===== config.mk =====
export PLATFORM = asap7
export DESIGN_NAME = debounce_pulse_tx_flat
export DESIGN_NICKNAME = d
export VERILOG_FILES = /design/src/rtl/debounce_pkg.sv /design/src/rtl/debounce_pulse_tx_if.sv /design/src/rtl/hold_timer.sv /design/src/rtl/debounce_pulse_tx.sv /design/src/flat_wrapper.sv
export SDC_FILE = /design/constraint.sdc
export NUM_CORES = 1
export LEC_CHECK = 0
export ABC_AREA = 1
export BUFFER_PORTS_ARGS = -buffer_cell BUFx2_ASAP7_75t_R
export CORE_MARGIN = 2
export CORE_UTILIZATION = 30
export CORNER = TC
export DETAILED_ROUTE_END_ITERATION = 16
export GPL_TIMING_DRIVEN = 0
export HOLD_SLACK_MARGIN = 15.0
export SLEW_MARGIN = 10
export SYNTH_ARGS = -nofsm -noshare
export SYNTH_HDL_FRONTEND = slang
export SYNTH_SLANG_ARGS = --single-unit
export TNS_END_PERCENT = 100

===== constraint.sdc =====
# times in ps, capacitances in fF
create_clock -name clk -period 520 [get_ports clk]
set_input_delay 78 -clock clk [delete_from_list [all_inputs] [get_ports clk]]
set_output_delay 78 -clock clk [all_outputs]
set_load 1 [all_outputs]

===== src/rtl/debounce_pkg.sv =====
// Shared debounce definitions: FSM states and hold constants common to the
// transmit pulse generator and the matching receive filter.
package debounce_pkg;

   typedef enum logic [1:0] {
      IDLE      = 2'd0,
      HIGH      = 2'd1,
      LOW_GUARD = 2'd2
   } state_t;

   localparam int          DEF_CW   = 20;
   localparam int unsigned DEF_HOLD = 32'h0003_0D3F;

endpackage


===== src/rtl/debounce_pulse_tx_if.sv =====
// Request/pulse bundle between control logic (master) and the pulse
// transmitter (slave).
interface debounce_pulse_tx_if #(
   parameter int QW = 4
);
   logic          enable;
   logic          req;
   logic          signal_out;
   logic          busy;
   logic [QW-1:0] pend_cnt;
   logic          overflow;

   modport master (
      output enable, req,
      input  signal_out, busy, pend_cnt, overflow
   );

   modport slave (
      input  enable, req,
      output signal_out, busy, pend_cnt, overflow
   );
endinterface


===== src/rtl/hold_timer.sv =====
// Shared phase-hold counter: counts while enabled, clears synchronously,
// and flags the cycle on which the count equals the terminal value.
module hold_timer
   import debounce_pkg::*;
#(
   parameter int CW = DEF_CW
) (
   input  logic          clk,
   input  logic          reset,
   input  logic          clr,
   input  logic          en,
   input  logic [CW-1:0] tc_val,
   output logic [CW-1:0] count,
   output logic          tc
);

   always_ff @(posedge clk) begin
      if (reset || clr) begin
         count <= '0;
      end else if (en) begin
         count <= count + CW'(1);
      end
   end

   assign tc = en && (count == tc_val);

endmodule


===== src/rtl/debounce_pulse_tx.sv =====
// Turns single-cycle requests into debounce-safe pulses (HIGH_TIME high, at
// least LOW_TIME low); requests during a pulse are counted and replayed.
module debounce_pulse_tx
   import debounce_pkg::*;
#(
   parameter int unsigned HIGH_TIME = DEF_HOLD,
   parameter int unsigned LOW_TIME  = DEF_HOLD,
   parameter int          CW        = DEF_CW,
   parameter int          QW        = 4
) (
   input  logic                clk,
   input  logic                reset,
   debounce_pulse_tx_if.slave  bus
);

   localparam logic [CW-1:0] HIGH_TC  = CW'(HIGH_TIME - 1);
   localparam logic [CW-1:0] LOW_TC   = CW'(LOW_TIME - 1);
   localparam logic [QW-1:0] PEND_MAX = '1;

   state_t        state_q;
   state_t        state_d;
   logic [QW-1:0] pend_q;
   logic          sig_q;
   logic          busy_q;
   logic          ovf_q;

   logic          timer_clr;
   logic          timer_en;
   logic          tc;
   logic [CW-1:0] tc_val;
   logic [CW-1:0] timer_count;

   logic          enq;
   logic          deq;
   logic          drop;

   hold_timer #(.CW(CW)) u_timer (
      .clk    (clk),
      .reset  (reset),
      .clr    (timer_clr),
      .en     (timer_en),
      .tc_val (tc_val),
      .count  (timer_count),
      .tc     (tc)
   );

   // Terminal value depends only on the registered state, keeping tc loop-free.
   assign timer_en  = (state_q != IDLE);
   assign tc_val    = (state_q == LOW_GUARD) ? LOW_TC : HIGH_TC;
   assign timer_clr = (state_d != state_q);

   always_comb begin
      state_d = state_q;
      deq     = 1'b0;
      case (state_q)
         IDLE: begin
            if (bus.enable && (pend_q != '0)) begin
               state_d = HIGH;
               deq     = 1'b1;
            end else if (bus.enable && bus.req) begin
               state_d = HIGH;
            end
         end
         HIGH: begin
            if (tc) begin
               state_d = LOW_GUARD;
            end
         end
         LOW_GUARD: begin
            if (tc) begin
               if (bus.enable && (pend_q != '0)) begin
                  state_d = HIGH;
                  deq     = 1'b1;
               end else begin
                  state_d = IDLE;
               end
            end
         end
         default: state_d = IDLE;
      endcase
   end

   // A request is queued unless it can start a pulse directly from an empty IDLE.
   assign enq  = bus.req && bus.enable && ((state_q != IDLE) || (pend_q != '0));
   assign drop = enq && (pend_q == PEND_MAX) && !deq;

   always_ff @(posedge clk) begin
      if (reset) begin
         state_q <= IDLE;
         pend_q  <= '0;
         sig_q   <= 1'b0;
         busy_q  <= 1'b0;
         ovf_q   <= 1'b0;
      end else begin
         state_q <= state_d;
         sig_q   <= (state_d == HIGH);
         busy_q  <= (state_d != IDLE);
         ovf_q   <= drop;
         case ({enq && !drop, deq})
            2'b10:   pend_q <= pend_q + QW'(1);
            2'b01:   pend_q <= pend_q - QW'(1);
            default: pend_q <= pend_q;
         endcase
      end
   end

   always_ff @(posedge clk) begin
      if (!reset && (state_q == IDLE)) begin
         assert (timer_count == '0);
      end
   end

   assign bus.signal_out = sig_q;
   assign bus.busy       = busy_q;
   assign bus.pend_cnt   = pend_q;
   assign bus.overflow   = ovf_q;

endmodule


===== src/flat_wrapper.sv =====
// flat-port wrapper written by rule: the top's interface ports become plain ports
module debounce_pulse_tx_flat import debounce_pkg::*;
#(
   parameter int unsigned HIGH_TIME = DEF_HOLD,
   parameter int unsigned LOW_TIME  = DEF_HOLD,
   parameter int          CW        = DEF_CW,
   parameter int          QW        = 4
)
  (clk, reset, bus_enable, bus_req, bus_signal_out, bus_busy, bus_pend_cnt, bus_overflow);
  debounce_pulse_tx_if #(.QW(QW)) bus_i ();
  input  logic clk;
  input  logic reset;
  input wire logic [$bits(bus_i.enable)-1:0] bus_enable;
  input wire logic [$bits(bus_i.req)-1:0] bus_req;
  output wire logic [$bits(bus_i.signal_out)-1:0] bus_signal_out;
  output wire logic [$bits(bus_i.busy)-1:0] bus_busy;
  output wire logic [$bits(bus_i.pend_cnt)-1:0] bus_pend_cnt;
  output wire logic [$bits(bus_i.overflow)-1:0] bus_overflow;
  assign bus_i.enable = bus_enable;
  assign bus_i.req = bus_req;
  assign bus_signal_out = bus_i.signal_out;
  assign bus_busy = bus_i.busy;
  assign bus_pend_cnt = bus_i.pend_cnt;
  assign bus_overflow = bus_i.overflow;
  debounce_pulse_tx #(.HIGH_TIME(HIGH_TIME), .LOW_TIME(LOW_TIME), .CW(CW), .QW(QW)) u_core (.clk(clk), .reset(reset), .bus(bus_i));
endmodule

# After elaboration in Yosys (flattened, before gate mapping)
# Index checks and enable logic that the tools add are counted.
word_totals:
  ff_bits: 29
  input_bits: 4
  out_inout_bits: 7
  word_cells: 43
op_classes:
  n_addsub: 3
  n_eq_ne: 8
  mux: 10
  n_reduce_logical: 16
op_table:
  columns: ["operator", "count"]
  rows:
  - ["$add 20x1->20 const B", 1]
  - ["$eq 20x18->1 const B", 1]
  - ["$mux 2", 4]
  - ["$pmux 4 s2", 1]
  - ["$logic_and 1x1->1", 7]
  - ["$eq 2x1->1 const B", 3]
  - ["$pmux 2 s3", 1]
  - ["$reduce_bool 2->1", 3]
  - ["$add 4x1->4 const B", 1]
  - ["$eq 2x2->1 const B", 2]
  - ["$eq 4x4->1 const B", 1]
  - ["$reduce_bool 4->1", 1]
  - ["$sub 4x1->4 const B", 1]
  - ["$mux 1", 3]
  - ["$logic_not 1->1", 2]
  - ["$logic_not 2->1", 1]
  - ["$logic_or 1x1->1", 2]
  - ["$ne 2x2->1", 1]
  - ["$pmux 1 s2", 1]

# Longest topological paths before layout
depth:
  ltp_word: 11
  mapped_depth: 14
  depth_no_buf: 14

# Hierarchy
# Synthesis repeated with hierarchy kept, for this count alone.
hier_totals:
  hier_cells: 262
  area_unflattened_um2: 31.653
by_module_without_submodules:
  columns: ["module", "instances", "cells_each", "area_per_inst_um2", "seq_area_each_um2"]
  rows:
  - ["hold_timer", 1, 186, 22.789, 5.832]
  - ["debounce_pulse_tx", 1, 76, 8.865, 2.333]

# Worst setup path before layout
# OpenSTA, ideal clock, no wires.
synth_path:
  path_kind: "register to register"
  start: "register u_core.pend_q[0] (netlist: u_core.bus.pend_cnt[0])"
  end: "register u_core.pend_q[2] (netlist: u_core.bus.pend_cnt[2])"
  arrival_ps: 315.6
  slack_ps: 183.9
  stages_incl_launch_ff: 13
  n_path_buf: 0
  period_less_slack_ps: 336.1
  path_cell_list: "DFFHQNx1 > AND4x1 > NOR2x1 > NAND2x1 > AOI21x1 > NAND2x1 > INVx1 > FAx1 > INVx1 > AOI21x1 > NOR2x1 > AND2x2 > NOR2x1"
synth_via:
  elab_chain_cells: 11
  elab_cells_between_ends: 19
  cone_classes: "2 x add/sub; 3 x eq/ne; 4 x mux; 10 x reduce/logical"
synth_rtl:
  columns: ["element", "line_no", "rtl"]
  rows:
  - ["start, declared", "debounce_pulse_tx.sv:22", "logic [QW-1:0] pend_q;"]
  - ["start signal, assigned", "debounce_pulse_tx.sv:100", "2'b10: pend_q <= pend_q + QW'(1);"]
  - ["start signal, assigned", "debounce_pulse_tx.sv:101", "2'b01: pend_q <= pend_q - QW'(1);"]
  - ["start signal, assigned", "debounce_pulse_tx.sv:102", "default: pend_q <= pend_q;"]
  - ["$reduce_bool 4->1", "debounce_pulse_tx.sv:57, debounce_pulse_tx.sv:71, debounce_pulse_tx.sv:84", null]
  - ["$logic_and 1x1->1", "debounce_pulse_tx.sv:57, debounce_pulse_tx.sv:71", null]
  - ["$mux 1", "debounce_pulse_tx.sv:57, debounce_pulse_tx.sv:71", null]
  - ["$mux 1", "debounce_pulse_tx.sv:70", "if (tc) begin"]
  - ["$pmux 1 s2", "debounce_pulse_tx.sv:55", "case (state_q)"]
  - ["$logic_not 1->1", "debounce_pulse_tx.sv:85", "assign drop = enq && (pend_q == PEND_MAX) && !deq;"]
  - ["$logic_and 1x1->1", "debounce_pulse_tx.sv:85", null]
  - ["$logic_not 1->1", "debounce_pulse_tx.sv:99", "case ({enq && !drop, deq})"]
  - ["$logic_and 1x1->1", "debounce_pulse_tx.sv:99", null]
  - ["$eq 2x1->1 or $eq 2x2->1 (tied branches)", "debounce_pulse_tx.sv:99", null]
  - ["$pmux 4 s2 or $reduce_bool 2->1 (tied branches)", null, null]
# Parallel ways exist; a longest one is shown, timed or not.
# A chain may end at the register's enable or synchronous reset.

# Worst setup path in the final report
# Ends and elaborated chain as after synthesis.

==> results.sh <==
export IMPL_cts_sink_count=28
export IMPL_finalCoreUtilization=0.349
export IMPL_routedLengthm2_um=192
export IMPL_worstPathRequired_ps=567
export IMPL_layout_cells_most_common="INVx1_ASAP7_75t_R"
export IMPL_synth_async_sr_flop_share=0
export IMPL_yosys_warnings=1
export IMPL_synth_ff_type="DFFHQNx1_ASAP7_75t_R"
export IMPL_drt_pass1_iter_count=3
export IMPL_vdd_ir_drop_max_v=0.00215
export IMPL_cts_reportedPaths_clkPinSlew_ps=50
export IMPL_worst_path_max_fanout=5
export IMPL_dieArea_um2=182
export IMPL_postSynthCellCount=216
export IMPL_power_leakage_nw=25.1
export IMPL_rsz0062_at_grt="no"
export IMPL_grt_overflow_total=0
export IMPL_post_cts_resize_count=0
export IMPL_io_pins=11
export IMPL_route_vias_total=1627
export IMPL_setup_slack_ps=157
export IMPL_largest_net_degree_at_the_start_of_global_routing=16
export IMPL_max_clock_path_buffers=2
export IMPL_place_detailed_hpwl_um=338
export IMPL_cts_hold_buffers=0
export IMPL_die_h_um=13.5
export IMPL_grt_pass1_vias=1579
export IMPL_timing_max_slew_rel_slack=0.691
export IMPL_totalWireLength_um=418
export IMPL_syn_avg_cell_area_um2=0.125
export IMPL_final_layout_size_suffix_gt1_frac=0.274
export IMPL_syn_nets=221
export IMPL_first_iter_violations=21
export IMPL_number_of_setup_violations_in_the_final_report=0
export IMPL_worst_slew_pin_transition_ps=98.9
export IMPL_post_cts_setup_buffer_count=0
export IMPL_endpoint_kind="flop"
export IMPL_routedWlPerCell_um=1.40
export IMPL_worstPathBufferInverterCount=2
export IMPL_crit_slowest_cell="DFFHQNx1_ASAP7_75t_R"
export IMPL_numCtsBuffers=3
export IMPL_mostFrequentLayoutCells="INVx1_ASAP7_75t_R (32), NOR2x1_ASAP7_75t_R (29), DFFHQNx1_ASAP7_75t_R (28)"
export IMPL_timing_critical_path_slowest_cell_delay_ps=77
export IMPL_h_tree_depth=1
export IMPL_std_cell_rows=34
export IMPL_worst_path_dominant_cell_family="simple AND/OR/NAND/NOR gates"
export IMPL_period_needed_ps=363
export IMPL_critical_path_arrival_ps=409
export IMPL_cts_tree="done"
export IMPL_run_status="complete, no violations"
export IMPL_areaGrowthSynthToFinish_pct=11.3
export IMPL_antennaDiodeCount=0
export IMPL_post_place_ws_ps=157
export IMPL_floorplan_core_area_um2=86.3
export IMPL_globalplace_congestion=0.524
export IMPL_finalMaxSlewViolations=0
export IMPL_netlist_area_um2=27.1
export IMPL_cpMostUsedCell="NOR2x1_ASAP7_75t_R"
export IMPL_cts_root_buf="BUFx2_ASAP7_75t_R"
export IMPL_detail_route_drc_violations=0
export IMPL_num_fill_cells=419
export IMPL_route_m3_wl_um=205
export IMPL_route_detailed_vias_per_inst=5.46
export IMPL_first_pass_grt_wire_length_um=713
export IMPL_m4_length_um=18
export IMPL_layout_worst_path_cycle_share=0.697
export IMPL_die_w_um=13.5
export IMPL_final_setup_tns_ps=0
export IMPL_sequence_of_cells_on_the_critical_path="AND4x1 -> NOR2x1 -> NAND2x1 -> AOI21x1 -> NAND2x1 -> INVx1 -> FAx1 -> INVx1 -> AOI21x1 -> NOR2x1 -> AND2x2 -> NOR2x1"
export IMPL_fmaxAchievable_mhz=2760
export IMPL_num_nets_final=236
export IMPL_synth_sequential_area_ratio=0.302
export IMPL_synth_lib_cells_used_distinct=25
export IMPL_synth_seq_cells=28
export IMPL_final_antenna_net_count=0
export IMPL_final_hold_violation_count=0
export IMPL_hp_class="in -> reg"
export IMPL_fin_skew_ps=5.14
export IMPL_max_cap_viol_count=0
export IMPL_power_dens_cells_mw_per_mm2=6660
export IMPL_portBuffers=10
export IMPL_globalRouteTotalUtil=0.0294
export IMPL_floorplan_initialDensity=0.314
export IMPL_clkLatencyLatePin_ps=54
export IMPL_startpoint_type="flop"
export IMPL_timing_worst_setup_path_type="reg -> reg"
==> Yosys cell counts, types with 2 or more instances <==
cell type              n  share of area
AND2x2_ASAP7_75t_R     8          0.026
OAI21x1_ASAP7_75t_R   10          0.043
BUFx12f_ASAP7_75t_R    2          0.019
AOI21x1_ASAP7_75t_R   10          0.043
XNOR2x2_ASAP7_75t_R    4          0.024
NOR2x1_ASAP7_75t_R    29          0.094
AND3x1_ASAP7_75t_R     4          0.013
INVx1_ASAP7_75t_R     32          0.052
OR3x1_ASAP7_75t_R      4          0.013
DFFHQNx1_ASAP7_75t_R  28           0.30
NAND2x2_ASAP7_75t_R    6          0.032
NOR3x1_ASAP7_75t_R     3          0.018
AND4x2_ASAP7_75t_R     7          0.030
NAND3x1_ASAP7_75t_R    5          0.030
XOR2x2_ASAP7_75t_R     5          0.030
OR2x2_ASAP7_75t_R      3         0.0097
AND4x1_ASAP7_75t_R     6          0.023
AO21x1_ASAP7_75t_R     7          0.023
NOR2x2_ASAP7_75t_R    11          0.059
NAND2x1_ASAP7_75t_R   27          0.087
==> state kept, by name (all words and copies together) (netlist names) <==
register and cells:
u_core.bus.busy 1, u_core.bus.overflow 1, u_core.bus.pend_cnt 4, u_core.state_q 2, u_core.u_timer.count 20
==> per-stage QoR <==
step | cell area (um^2) | power (mW) | instances | hold WS [ps]
5_1_grt | 30.1 | 0.209 | 298 | 34.7
2_1_floorplan | 27.1 | 0.162 | 216 | 59.0
4_1_cts | 30.1 | 0.203 | 298 | 34.8
3_3_place_gp | 29.8 | 0.175 | 294 | 62.0
3_5_place_dp | 29.8 | 0.176 | 294 | 62.1
6_report | 30.1 | 0.201 | 298 | 33.7
==> routing by layer <==
layer / vias to the layer above / track usage / part of all wire
M7: - / 0 / 0
M6: 0 / 0 / 0
M5: 0 / 0.00224 / 0.0048
M4: 6 / 0.0114 / 0.043
M3: 39 / 0.0599 / 0.49
M2: 874 / 0.0681 / 0.46
M1: 708 / - / -
==> path summary, 6_finish.rpt <==
check                                             end  slack, ps  cells after the start                           startpoint
setup / recovery  u_core.bus.pend_cnt[2]$_SDFFE_PP0P_        157                     12  u_core.bus.pend_cnt[0]$_SDFFE_PP0P_
setup reg to reg  u_core.bus.pend_cnt[2]$_SDFFE_PP0P_        157                     12  u_core.bus.pend_cnt[0]$_SDFFE_PP0P_
hold / removal    u_core.bus.pend_cnt[0]$_SDFFE_PP0P_         34                      2                                reset
hold reg to reg   u_core.bus.pend_cnt[3]$_SDFFE_PP0P_         61                      1  u_core.bus.pend_cnt[3]$_SDFFE_PP0P_
==> area by class of cell <==
type	count	area (um^2)	share of cell area
plain buffers	3	0.671	0.0223
clock buffers	4	0.335	0.0111
inverters	33	1.49	0.0494
multi-input cells	152	16.7	0.556
flip-flops and latches	28	8.16	0.271
well taps	68	1.98	0.0659
repair buffers	10	0.729	0.0242
==> cell families (layout without fill, tap and decap cells) <==
logic type,count (synthesis),count (layout),synth area share
compound gates,27,27,0.109
simple gates,115,115,0.449
flops,28,28,0.302
fa+ha+maj,1,1,0.00754
buf+inv,36,50,0.0797
xor+xnor,9,9,0.0533
==> power by group <==
group          internal, mW  switching (mW)  total [mW]  leakage, nW
clock network       0.00951          0.0201      0.0296        0.341
logic                0.0336          0.0564      0.0900         18.6
registers            0.0749         0.00610      0.0810         6.17
No activity file was read; power rests on OpenSTA's default activity.
